## config.mk

```make
export PLATFORM = asap7
export DESIGN_NAME = disp_mode_scheduler_flat
export DESIGN_NICKNAME = d
export VERILOG_FILES = /design/src/rtl/disp_mode_scheduler_if.sv /design/src/rtl/disp_mode_scheduler.sv /design/src/flat_wrapper.sv
export SDC_FILE = /design/constraint.sdc
export NUM_CORES = 1
export LEC_CHECK = 0
export BUFFER_PORTS_ARGS = -buffer_cell BUFx2_ASAP7_75t_R
export CAP_MARGIN = 20
export CELL_PAD_IN_SITES_DETAIL_PLACEMENT = 1
export CELL_PAD_IN_SITES_GLOBAL_PLACEMENT = 1
export CORE_MARGIN = 0.75
export CORE_UTILIZATION = 44
export CORNER = WC
export DETAILED_ROUTE_END_ITERATION = 10
export GPL_ROUTABILITY_DRIVEN = 0
export MAX_ROUTING_LAYER = M5
export PLACE_DENSITY_LB_ADDON = 0.1
export SLEW_MARGIN = 10
export SYNTH_ARGS = -nofsm -noshare
export SYNTH_HDL_FRONTEND = slang
export SYNTH_SLANG_ARGS = --single-unit
```

## constraint.sdc

```tcl
# times in ps, capacitances in fF
create_clock -name CLK -period 810 [get_ports CLK]
set_input_delay 40.5 -clock CLK [delete_from_list [all_inputs] [get_ports CLK]]
set_output_delay 40.5 -clock CLK [all_outputs]
set_load 2 [all_outputs]
```

## src/rtl/disp_mode_scheduler_if.sv

```systemverilog
// rtl/disp_mode_scheduler_if.sv - source digits, control strobes and segment output of the display scheduler
interface disp_mode_scheduler_if;
  logic        frame_start;
  logic        mode_next;
  logic        edit_en;
  logic [1:0]  edit_field;
  logic [35:0] clk_bcd;
  logic [35:0] sw_bcd;
  logic [35:0] tmr_bcd;
  logic [1:0]  mode;
  logic [2:0]  src_sel;
  logic [62:0] con;

  modport master (
    output frame_start, mode_next, edit_en, edit_field, clk_bcd, sw_bcd, tmr_bcd,
    input  mode, src_sel, con
  );

  modport slave (
    input  frame_start, mode_next, edit_en, edit_field, clk_bcd, sw_bcd, tmr_bcd,
    output mode, src_sel, con
  );
endinterface

```

## src/rtl/disp_mode_scheduler.sv

```systemverilog
// rtl/disp_mode_scheduler.sv - mode FSM, BCD to 7-segment, set-mode blink, frame-latched con
// Optional LEAD_ZERO_BLANK_EN blanks a zero digit A in CLOCK mode.
module disp_mode_scheduler #(
  parameter int BLINK_FRAMES = 30,
  parameter int BLINK_W      = 6
) (
  input  logic                 CLK,
  input  logic                 RST_BTN,
  disp_mode_scheduler_if.slave bus
);

  typedef enum logic [1:0] {
    CLOCK     = 2'd0,
    STOPWATCH = 2'd1,
    TIMER     = 2'd2
  } mode_e;

  typedef enum logic {
    VISIBLE = 1'b0,
    HIDDEN  = 1'b1
  } phase_e;

  localparam logic [BLINK_W-1:0] BLINK_LAST = BLINK_W'(BLINK_FRAMES - 1);

  mode_e               state_q, state_d;
  phase_e              phase_q, phase_d;
  logic [BLINK_W-1:0]  blink_cnt_q, blink_cnt_d;
  logic [35:0]         src_bcd;
  logic                lead_blank;
  logic [62:0]         frame_con;
  logic [62:0]         con_q;

  function automatic logic [6:0] seg7(input logic [3:0] d);
    case (d)
      4'd0:    seg7 = 7'b0000001;
      4'd1:    seg7 = 7'b1001111;
      4'd2:    seg7 = 7'b0010010;
      4'd3:    seg7 = 7'b0000110;
      4'd4:    seg7 = 7'b1001100;
      4'd5:    seg7 = 7'b0100100;
      4'd6:    seg7 = 7'b0100000;
      4'd7:    seg7 = 7'b0001111;
      4'd8:    seg7 = 7'b0000000;
      4'd9:    seg7 = 7'b0000100;
      default: seg7 = 7'b1111111;
    endcase
  endfunction

  // Digit k sits at con[62-7k -: 7]; a hidden edit field blanks digits 2f and 2f+1.
  function automatic logic [62:0] render(
    input logic [35:0] src,
    input logic [1:0]  field,
    input logic        hide,
    input logic        blank_a
  );
    logic [6:0] pat;
    render = '1;
    for (int k = 0; k < 9; k++) begin
      pat = seg7(src[35-4*k -: 4]);
      if (hide && field != 2'd3 && (k / 2) == int'(field)) pat = 7'b1111111;
      if (k == 0 && blank_a) pat = 7'b1111111;
      render[62-7*k -: 7] = pat;
    end
  endfunction

  always_ff @(posedge CLK) begin
    if (!RST_BTN) begin
      state_q     <= CLOCK;
      phase_q     <= VISIBLE;
      blink_cnt_q <= '0;
      con_q       <= '1;
    end else begin
      state_q     <= state_d;
      phase_q     <= phase_d;
      blink_cnt_q <= blink_cnt_d;
      if (bus.frame_start) con_q <= frame_con;
    end
  end

  always_comb begin
    state_d = state_q;
    case (state_q)
      CLOCK:     if (bus.mode_next && !bus.edit_en) state_d = STOPWATCH;
      STOPWATCH: if (bus.mode_next && !bus.edit_en) state_d = TIMER;
      TIMER:     if (bus.mode_next && !bus.edit_en) state_d = CLOCK;
      default:   state_d = CLOCK;
    endcase
  end

  always_comb begin
    blink_cnt_d = blink_cnt_q;
    phase_d     = phase_q;
    if (!bus.edit_en) begin
      blink_cnt_d = '0;
      phase_d     = VISIBLE;
    end else if (bus.frame_start) begin
      if (blink_cnt_q == BLINK_LAST) begin
        blink_cnt_d = '0;
        phase_d     = (phase_q == HIDDEN) ? VISIBLE : HIDDEN;
      end else begin
        blink_cnt_d = blink_cnt_q + 1'b1;
      end
    end
  end

  always_comb begin
    case (state_q)
      STOPWATCH: src_bcd = bus.sw_bcd;
      TIMER:     src_bcd = bus.tmr_bcd;
      default:   src_bcd = bus.clk_bcd;
    endcase
  end

`ifdef LEAD_ZERO_BLANK_EN
  assign lead_blank = (state_q == CLOCK) && (src_bcd[35:32] == 4'd0);
`else
  assign lead_blank = 1'b0;
`endif

  // The frame uses the post-toggle phase so a toggle and frame_start in one cycle agree.
  assign frame_con = render(src_bcd, bus.edit_field, phase_d == HIDDEN, lead_blank);

  always_comb begin
    case (state_q)
      STOPWATCH: bus.src_sel = 3'b010;
      TIMER:     bus.src_sel = 3'b100;
      default:   bus.src_sel = 3'b001;
    endcase
  end

  assign bus.mode = state_q;
  assign bus.con  = con_q;

endmodule
```

## src/flat_wrapper.sv

```systemverilog
// flat-port wrapper written by rule: the top's interface ports become plain ports
module disp_mode_scheduler_flat 
#(
  parameter int BLINK_FRAMES = 30,
  parameter int BLINK_W      = 6
)
  (CLK, RST_BTN, bus_frame_start, bus_mode_next, bus_edit_en, bus_edit_field, bus_clk_bcd, bus_sw_bcd, bus_tmr_bcd, bus_mode, bus_src_sel, bus_con);
  disp_mode_scheduler_if bus_i ();
  input  logic CLK;
  input  logic RST_BTN;
  input wire logic [$bits(bus_i.frame_start)-1:0] bus_frame_start;
  input wire logic [$bits(bus_i.mode_next)-1:0] bus_mode_next;
  input wire logic [$bits(bus_i.edit_en)-1:0] bus_edit_en;
  input wire logic [$bits(bus_i.edit_field)-1:0] bus_edit_field;
  input wire logic [$bits(bus_i.clk_bcd)-1:0] bus_clk_bcd;
  input wire logic [$bits(bus_i.sw_bcd)-1:0] bus_sw_bcd;
  input wire logic [$bits(bus_i.tmr_bcd)-1:0] bus_tmr_bcd;
  output wire logic [$bits(bus_i.mode)-1:0] bus_mode;
  output wire logic [$bits(bus_i.src_sel)-1:0] bus_src_sel;
  output wire logic [$bits(bus_i.con)-1:0] bus_con;
  assign bus_i.frame_start = bus_frame_start;
  assign bus_i.mode_next = bus_mode_next;
  assign bus_i.edit_en = bus_edit_en;
  assign bus_i.edit_field = bus_edit_field;
  assign bus_i.clk_bcd = bus_clk_bcd;
  assign bus_i.sw_bcd = bus_sw_bcd;
  assign bus_i.tmr_bcd = bus_tmr_bcd;
  assign bus_mode = bus_i.mode;
  assign bus_src_sel = bus_i.src_sel;
  assign bus_con = bus_i.con;
  disp_mode_scheduler #(.BLINK_FRAMES(BLINK_FRAMES), .BLINK_W(BLINK_W)) u_core (.CLK(CLK), .RST_BTN(RST_BTN), .bus(bus_i));
endmodule
```

==> impl_metrics.toml, run 1 <==
[status]
status = "finished clean"

[route]
drt-initial-drc-count = 200
avgRoutedWirePerCell_um = 2.144
wl_m2_um = 950
wl_m4_um = 254
firstDrtPassIters = 4
route.detailed.drc = 0
routed_via_density = 6.952
route.m3.wl_um = 935
routed_wl_um = 2219
num_vias = 7195
drtAntennaViolNets = 0

[setup_path]
reg2regPathDepth = 7
end_kind = "flip-flop"
worstPathCellList = "BUFx5, NAND2x1, OA211x2, OA22x2, OA22x2, NAND2x1, OA33x2"
path_class = "flip-flop to flip-flop"
arrival_ps = 675
r2r-start = "u_core.bus.mode[0]"
critical_path_depth = 7
cpMaxStageDelayCell = "DFFHQNx3"
crit_fanout = 44
crit_start = "u_core.bus.mode[0]"
path_buf_inv = 1
reg2reg_slack_ps = 207
slowest_delay_ps = 176
rr_endpoint = "u_core.bus.con[38]"
worstPathRequired_ps = 883
start_kind = "flip-flop"
critPathCapture = "u_core.bus.con[38]"
cp_top_family = "compound AO/OA/AOI/OAI gates"

[cells_and_area]
final_nets = 1044
multiInputGateArea_um2 = 54.21
layout.area.seq_um2 = 21.04
diodes = 0
drive_gt1_share_pct = 45.87
syn_to_final_growth_pct = 17.65
utilization_pct = 52.37
fillers = 1494

[synth]
syn-num-nets = 888
syn_inst = 773
async_flop_share_pct = 0
synth_top_area_cell = "DFFHQNx1"
syn_area_um2 = 85.06
synthFlopType = "DFFHQNx1"
synth.ff_latch_count = 72
syn_area_per_cell_um2 = 0.1100
ys_seq_area_share_pct = 24.68
yosys.cell_types.count = 35
yosysWarnings = 2
synth_commonest_cells = "126 x INVx1, 82 x NAND2x1, 72 x DFFHQNx1"
netlist.area_leader.share_pct = 24.68
yosys-top-cells-area = "DFFHQNx1 25%, NAND2x1 8.4%, OA211x2 8.4%"
synth.most_common_cell = "INVx1"

[timing]
fin_tns_setup_ps = 0
setup_viol = 0
slew_violations = 0
slew_headroom_pct = 32.30
finalCritPeriodShare_pct = 74.38
finClkSkew_ps = 6.818
post-route-min-period_ps = 602.5
rsz0062_at_grt = "false"
holdWs_ps = 8.149
max_freq_mhz = 1660
final_hold_viol_count = 0
tightestPinTransition_ps = 216.6

[global_route]
grt_pass1_wl_um = 3486
grt_use_m3_pct = 19.99
grt_use_m2_pct = 27.34
use_m4_pct = 5.220
overflow = 0
top_usage_layer = "M2"
grt_pass1_vias = 7005
grt_max_degree = 45
grt_use_total_pct = 14.74

[power_and_ir_drop]
power_leakage_nw = 1161
p_per_area_mw_per_mm2 = 2839
peakVddDrop_mv = 0.8140

[die]
rows = 51
die_h_um = 15.40
die_area_um2 = 237.3
ios = 183
die_w_um = 15.40
core_area_um2 = 191.1
start_util_pct = 44.51

[clocking]
clock_latency_ps = 95
cts_setup_buffers = 0
ctsLongestPathBuffers = 2
root_buffer = "BUFx4"
clk_pin_slew_worst_paths_ps = 40
ctsHtreeMaxLevel = 3
cts_tree = "built"
cts_buffers = 9
clock_sinks = 72

[worst_hold_path]
holdCritPathClass = "input port to flip-flop"

[flow_run]
cap_violations = 0

[placed_design]
dp_hpwl_um = 1781
port_buffers = 182
[through the flow]
stage	total power [W]	instance area [um^2]	instances	worst slack, ps
2_1_floorplan	0.0001933	85.06	773	352.9
3_3_place_gp	0.0002151	97.76	1018	227.4
3_5_place_dp	0.0002171	97.76	1018	220.7
4_1_cts	0.0002854	100.1	1035	214.2
5_1_grt	0.0002943	100.1	1035	187.6
6_report	0.0002842	100.1	1035	207.5
[where the power goes]
| group | internal (W) | switching [W] |
|---|---|---|
| Clock | 0.0000373 | 0.0000331 |
| Combinational | 0.0000565 | 0.0000572 |
| Sequential | 0.0000940 | 0.00000481 |
| Total | 0.000188 | 0.0000951 |
[flip-flops by register name (all words and copies together) (netlist names)]
signal              cells
u_core.phase_q          1
u_core.bus.mode         2
u_core.blink_cnt_q      6
u_core.bus.con         63
[worst min-delay path by stage]
| stage | to | slack [ps] | cells past startpoint | from |
|---|---|---|---|---|
| floorplan | u_core.blink_cnt_q[5] | 43 | 1 | bus_edit_en |
| global placement | u_core.bus.con[8] | 78 | 1 | u_core.bus.con[8] |
| detailed placement | u_core.bus.con[12] | 78 | 1 | u_core.bus.con[12] |
| CTS | u_core.bus.mode[1] | 5 | 4 | bus_mode_next |
| global route | u_core.bus.mode[1] | 3 | 4 | bus_mode_next |
| finish | u_core.bus.mode[1] | 8 | 4 | bus_mode_next |
[tightest hold or removal path, stage by stage]
cell	delay [ps]
BUFx2	22
NAND2x1	14
AO21x1	29
AND2x2	27
[kinds of logic after synthesis]
kind of cell               Yosys count  share of synthesized area (%)
and+or+nand+nor                    293                          30.55
xor gates and xnor gates            20                          3.771
AOI/OAI and AO/OA                  213                          29.11
buffers and inverters              173                          11.59
adders and majority gates            2                         0.3085
DFF                                 72                          24.68
[layout make-up]
type,instances,area share (%)
Tap cell,102,2.972
Sequential cell,72,21.02
Clock inverter,4,0.3788
Multi-Input combinational cell,528,54.17
Clock buffer,11,1.792
Inverter,127,5.624
Timing Repair Buffer,191,14.04
[layer usage]
layer | vias to the layer above | share of wire [%]
M1 | 2899 | -
M3 | 414 | 42
M4 | 97 | 11
M2 | 3785 | 43
M7 | - | 0
M5 | 0 | 3.6
M6 | 0 | 0
[cells in the final DEF, fill, tap and decap left out, types with 4 or more instances in the layout]
cell / n
NAND2x1: 82
AOI21x1: 17
AO21x1: 40
AOI22x1: 5
NOR2x1: 58
OA21x2: 37
XNOR2x2: 15
BUFx4: 9
OR4x1: 7
AND4x1: 9
OR3x1: 29
OA33x2: 6
AND2x2: 43
OA211x2: 61
OR2x2: 25
INVx1: 123
OAI21x1: 18
AO211x2: 6
AO221x1: 4
DFFHQNx1: 70
BUFx2: 186
AND3x1: 36
XOR2x2: 5
OA22x2: 14
[timing repair]
action,in CTS,in global routing
hold endpoints to repair,5,0
gates resized for setup,0,0
hold buffers,2,0
(Power assumes the default switching activity.)
==> run 2: changes to the inputs <==
--- a/config.mk
+++ b/config.mk
@@ -10,7 +10,7 @@
 export CELL_PAD_IN_SITES_DETAIL_PLACEMENT = 1
 export CELL_PAD_IN_SITES_GLOBAL_PLACEMENT = 1
 export CORE_MARGIN = 0.75
-export CORE_UTILIZATION = 44
+export CORE_UTILIZATION = 41
 export CORNER = WC
 export DETAILED_ROUTE_END_ITERATION = 10
 export GPL_ROUTABILITY_DRIVEN = 0
==> constraint.sdc (replaced) <==
# times in ps, capacitances in fF
create_clock -name CLK -period 580 [get_ports CLK]
set_input_delay 29 -clock CLK [delete_from_list [all_inputs] [get_ports CLK]]
set_output_delay 29 -clock CLK [all_outputs]
set_load 2 [all_outputs]
==> run 2 against run 1 <==
Sequential cell count unchanged. Cell area about the same. Highest routed layer unchanged. Cell count grew 0.68%. Critical path type unchanged.
==> impl_metrics.toml, run 2 (same netlist as run 1, synthesis figures left out) <==
[status]
status = "finished clean"

[cells_and_area]
syn_to_final_growth_pct = 17.60
largest_reg_flops = 63
final_nets = 1046
diodes = 0
layout_common_cells = "190 x BUFx2, 123 x INVx1, 82 x NAND2x1, 70 x DFFHQNx1, 61 x OA211x2"
final_common_cell = "BUFx2"
fillers = 1560
utilization_pct = 48.67
drive_gt1_share_pct = 46.05

[timing]
rsz0062_at_grt = "false"
fin_tns_setup_ps = 0
setup_viol = 0
slew_headroom_pct = 27.56
finClkSkew_ps = 5.897
final_hold_viol_count = 0
max_freq_mhz = 1919
finalCritPeriodShare_pct = 89.87
post-route-min-period_ps = 521.2
slew_violations = 0
tightestPinTransition_ps = 231.8

[worst_hold_path]
hold_end = "u_core.bus.con[16]"
holdCritStartpoint = "RST_BTN"
holdCritPathClass = "input port to flip-flop"
holdPathStages = 3

[clocking]
ctsLongestPathBuffers = 2
ctsHtreeMaxLevel = 3
clk_pin_slew_worst_paths_ps = 36
clock_sinks = 72
cts_resized = 0
cts_setup_buffers = 0
clock_latency_ps = 93
root_buffer = "BUFx4"
hold_buffers = 4
cts_tree = "built"
cts_buffers = 9

[route]
routed_via_density = 6.930
num_vias = 7221
avgRoutedWirePerCell_um = 2.107
drtAntennaViolNets = 0
route.detailed.drc = 0
routed_wl_um = 2196
firstDrtPassIters = 4
drt-initial-drc-count = 181

[setup_path]
crit_fanout = 80
path_class = "flip-flop to flip-flop"
reg2regPathDepth = 7
r2r-start = "u_core.bus.mode[0]"
arrival_ps = 609
rr_endpoint = "u_core.bus.con[26]"
worstPathRequired_ps = 667
start_kind = "flip-flop"
reg2reg_slack_ps = 59
end_kind = "flip-flop"

[global_route]
grt_use_total_pct = 13.92
overflow = 0
grt_pass1_vias = 7013
grt_pass1_wl_um = 3410
grt_max_degree = 81

[flow_run]
cap_violations = 0

[placed_design]
port_buffers = 182
dp_hpwl_um = 1741

[die]
ios = 183
die_area_um2 = 252.9
die_w_um = 15.90
start_util_pct = 41.38
die_h_um = 15.90
rows = 53
core_area_um2 = 205.5

[power_and_ir_drop]
peakVddDrop_mv = 0.8784
power_leakage_nw = 1155
p_per_area_mw_per_mm2 = 3802
==> run 2: worst max path at each step <==
stage | from | endpoint | slack (ps) | cells past startpoint
2_1_floorplan | u_core.bus.mode[1] | u_core.bus.con[17] | 123 | 8
3_3_place_gp | u_core.bus.mode[0] | u_core.bus.con[26] | 78 | 7
5_1_grt | u_core.bus.mode[0] | u_core.bus.con[26] | 47 | 7
6_report | u_core.bus.mode[0] | u_core.bus.con[26] | 59 | 7
3_5_place_dp | u_core.bus.mode[0] | u_core.bus.con[24] | 71 | 7
4_1_cts | u_core.bus.mode[0] | u_core.bus.con[26] | 66 | 7
==> run 2: worst max-delay path, cell delays in order (launching register included) <==
cell	delay, ps
DFFHQNx3	102
BUFx6f	88
NOR2x1	46
AO21x1	42
AOI21x1	59
XNOR2x2	72
AND4x1	28
OR4x1	55
==> run 2: routing by layer <==
layer / track usage, % / wire, um / part of all wire (%) / vias to the layer above
M7: - / 0 / 0 / -
M3: 19.50 / 948 / 43 / 377
M2: 26.26 / 977 / 44 / 3840
M4: 3.483 / 190 / 8.7 / 100
M6: - / 0 / 0 / 0
M1: - / - / - / 2904
M5: 3.109 / 80 / 3.6 / 0
==> run 2: stage by stage <==
stage	hold slack [ps]	area, um^2	setup slack, ps	total power (W)	cells
3_3_place_gp	75.76	97.99	78.16	0.0003006	1022
5_1_grt	5.550	100.0	47.20	0.0003948	1042
4_1_cts	7.660	100.0	65.67	0.0003818	1042
3_5_place_dp	76.55	97.99	71.26	0.0003030	1022
6_report	10.24	100.0	58.77	0.0003804	1042
2_1_floorplan	31.86	85.06	122.9	0.0002696	773
==> run 2: where the power goes <==
group | total (W) | internal [W] | switching, W
Sequential | 0.000137 | 0.000131 | 0.00000517
Clock | 0.0000819 | 0.0000380 | 0.0000438
Combinational | 0.000162 | 0.0000792 | 0.0000815
Total | 0.000380 | 0.000249 | 0.000131
==> run 2: cell type report <==
type	instances	area [um^2]	share of cell area (%)
Multi-Input combinational cell	528	54.21	54.19
Sequential cell	72	21.04	21.03
Timing Repair Buffer	193	14.32	14.31
Inverter	127	5.628	5.626
Tap cell	106	3.091	3.090
Clock buffer	13	1.473	1.472
Clock inverter	3	0.2770	0.2769
==> run 3: changes to the inputs <==
--- a/config.mk
+++ b/config.mk
@@ -9,6 +9,7 @@
 export CAP_MARGIN = 20
 export CELL_PAD_IN_SITES_DETAIL_PLACEMENT = 1
 export CELL_PAD_IN_SITES_GLOBAL_PLACEMENT = 1
+export CORE_ASPECT_RATIO = 0.75
 export CORE_MARGIN = 0.75
 export CORE_UTILIZATION = 41
 export CORNER = WC
==> run 3 against run 2 <==
Count of clock-buffer cells in the layout is 1 lower. Sequential power hardly changed. Core utilization is 0.75 points higher. Power is 0.11% higher. Worst setup slack worse by 16 ps. Global-route usage is 0.67 points higher. Clock power hardly changed. First-iteration DRC count is 9.9% higher. Largest power group unchanged.
==> impl_metrics.toml, run 3 (same netlist as run 1, synthesis figures left out) <==
[status]
status = "finished clean"

[timing]
setup_ws_ps = 43.01
finalCritPeriodShare_pct = 92.59
post-route-min-period_ps = 537.0
tightestPinTransition_ps = 229.8
slew_violations = 0
fin_tns_setup_ps = 0
finClkSkew_ps = 6.618
final_hold_viol_count = 0
rsz0062_at_grt = "false"
slew_headroom_pct = 28.19
setup_viol = 0
max_freq_mhz = 1862

[setup_path]
end_kind = "flip-flop"
start_kind = "flip-flop"
crit_start = "u_core.bus.mode[0]"
path_class = "flip-flop to flip-flop"
crit_fanout = 78
arrival_ps = 628
worstPathRequired_ps = 671
r2r-start = "u_core.bus.mode[0]"

[power_and_ir_drop]
pwr-share-comb_pct = 42.7
power_leakage_nw = 1155
switching_share_pct = 34.41
internal_power_w = 0.0002486
seqPwrFrac_pct = 35.9
p_sw_w = 0.0001310
peakVddDrop_mv = 1.802
power.share.clock_pct = 21.4
p_per_area_mw_per_mm2 = 3826

[clocking]
ctsLongestPathBuffers = 2
clock_sinks = 72
cts_buffers = 9
cts_tree = "built"
ctsHtreeMaxLevel = 3
hold_buffers = 5
cts_resized = 0
clock_latency_ps = 95
cts_setup_buffers = 0
clk_pin_slew_worst_paths_ps = 37
root_buffer = "BUFx4"

[die]
ios = 183
die_h_um = 13.97
rows = 45
die_area_um2 = 253.3
core_area_um2 = 201.4
die_w_um = 18.13
start_util_pct = 42.23

[global_route]
top_usage_layer = "M2"
use_m4_pct = 4.690
grt_use_total_pct = 14.59
grt_pass1_wl_um = 3592
overflow = 0
grt_use_m2_pct = 27.91
grt_max_degree = 79
grt_use_m3_pct = 19.58
grt_pass1_vias = 7039

[cells_and_area]
final_cell_area_um2 = 99.54
fillers = 1518
final_common_cell = "BUFx2"
layout_common_cells = "188 x BUFx2, 123 x INVx1, 82 x NAND2x1, 70 x DFFHQNx1, 61 x OA211x2"
largest_reg_flops = 63
fin_cells = 1026
syn_to_final_growth_pct = 17.02
diodes = 0
final_nets = 1047
drive_gt1_share_pct = 46.05

[placed_design]
dp_hpwl_um = 1856
dp_slack_ps = 69.78
port_buffers = 182
dp.cells = 1006
placed_cell_area_um2 = 97.45

[route]
firstDrtPassIters = 4
drt-initial-drc-count = 199
routed_via_density = 7.204
avgRoutedWirePerCell_um = 2.275
drtAntennaViolNets = 0
routed_wl_um = 2334
route.detailed.drc = 0
num_vias = 7391

[worst_hold_path]
holdCritStartpoint = "RST_BTN"
holdCritPathClass = "input port to flip-flop"

[flow_run]
cap_violations = 0
run 3: changes by cell type in the layout (fill, tap and decap cells not counted):
cell and change:
BUFx3 +3, BUFx2 -2, BUFx4f +1, BUFx5 -1, BUFx6f -1
run 3: per-stage QoR:
step / util, % / total power [W] / hold WS [ps]
final: 49.42 / 0.0003808 / 4.068
after global routing: 49.42 / 0.0003941 / 2.631
after CTS: 49.42 / 0.0003825 / 1.960
after detailed placement: 48.38 / 0.0003036 / 73.78
after global placement: 48.38 / 0.0003010 / 73.90
after floorplan: - / 0.0002696 / 31.86
run 3: area by class of cell:
cell class	count	area, um^2	share of cell area (%)
Multi-Input combinational cell	528	54.21	54.46
Clock inverter	3	0.2770	0.2783
Timing Repair Buffer	194	14.32	14.38
Sequential cell	72	21.04	21.14
Clock buffer	12	1.443	1.450
Inverter	127	5.628	5.654
Tap cell	90	2.624	2.637
run 3: path summary, 6_finish.rpt:
check,end,slack (ps),cells after the start
hold reg to reg,u_core.bus.con[8],78,1
setup / recovery,u_core.bus.con[24],43,7
setup reg to reg,u_core.bus.con[24],43,7
hold / removal,u_core.bus.con[2],4,3
run 3: worst max-delay path, stage by stage, from the launching register on:
cell and delay, ps:
DFFHQNx3 118, BUFx6f 64, NAND2x1 52, OA211x2 50
AOI21x1 38, AND2x2 54, OA211x2 49, OA33x2 55
run 3: power by group through the flow:
| stage | clock network [W] | logic, W | registers [W] |
|---|---|---|---|
| finish | 0.0000816 | 0.000162 | 0.000137 |
| global route | 0.0000858 | 0.000171 | 0.000137 |
| CTS | 0.0000827 | 0.000163 | 0.000137 |
| detailed placement | 0 | 0.000162 | 0.000141 |
| global placement | 0 | 0.000160 | 0.000141 |
| floorplan | 0 | 0.000129 | 0.000140 |
run 3: routing by layer:
metal | vias up | share of wire, % | wire [um]
M1 | 2905 | - | -
M2 | 3953 | 44 | 1026
M3 | 430 | 41 | 965
M4 | 103 | 11 | 264
M5 | 0 | 3.3 | 77
M6 | 0 | 0 | 0
M7 | - | 0 | 0
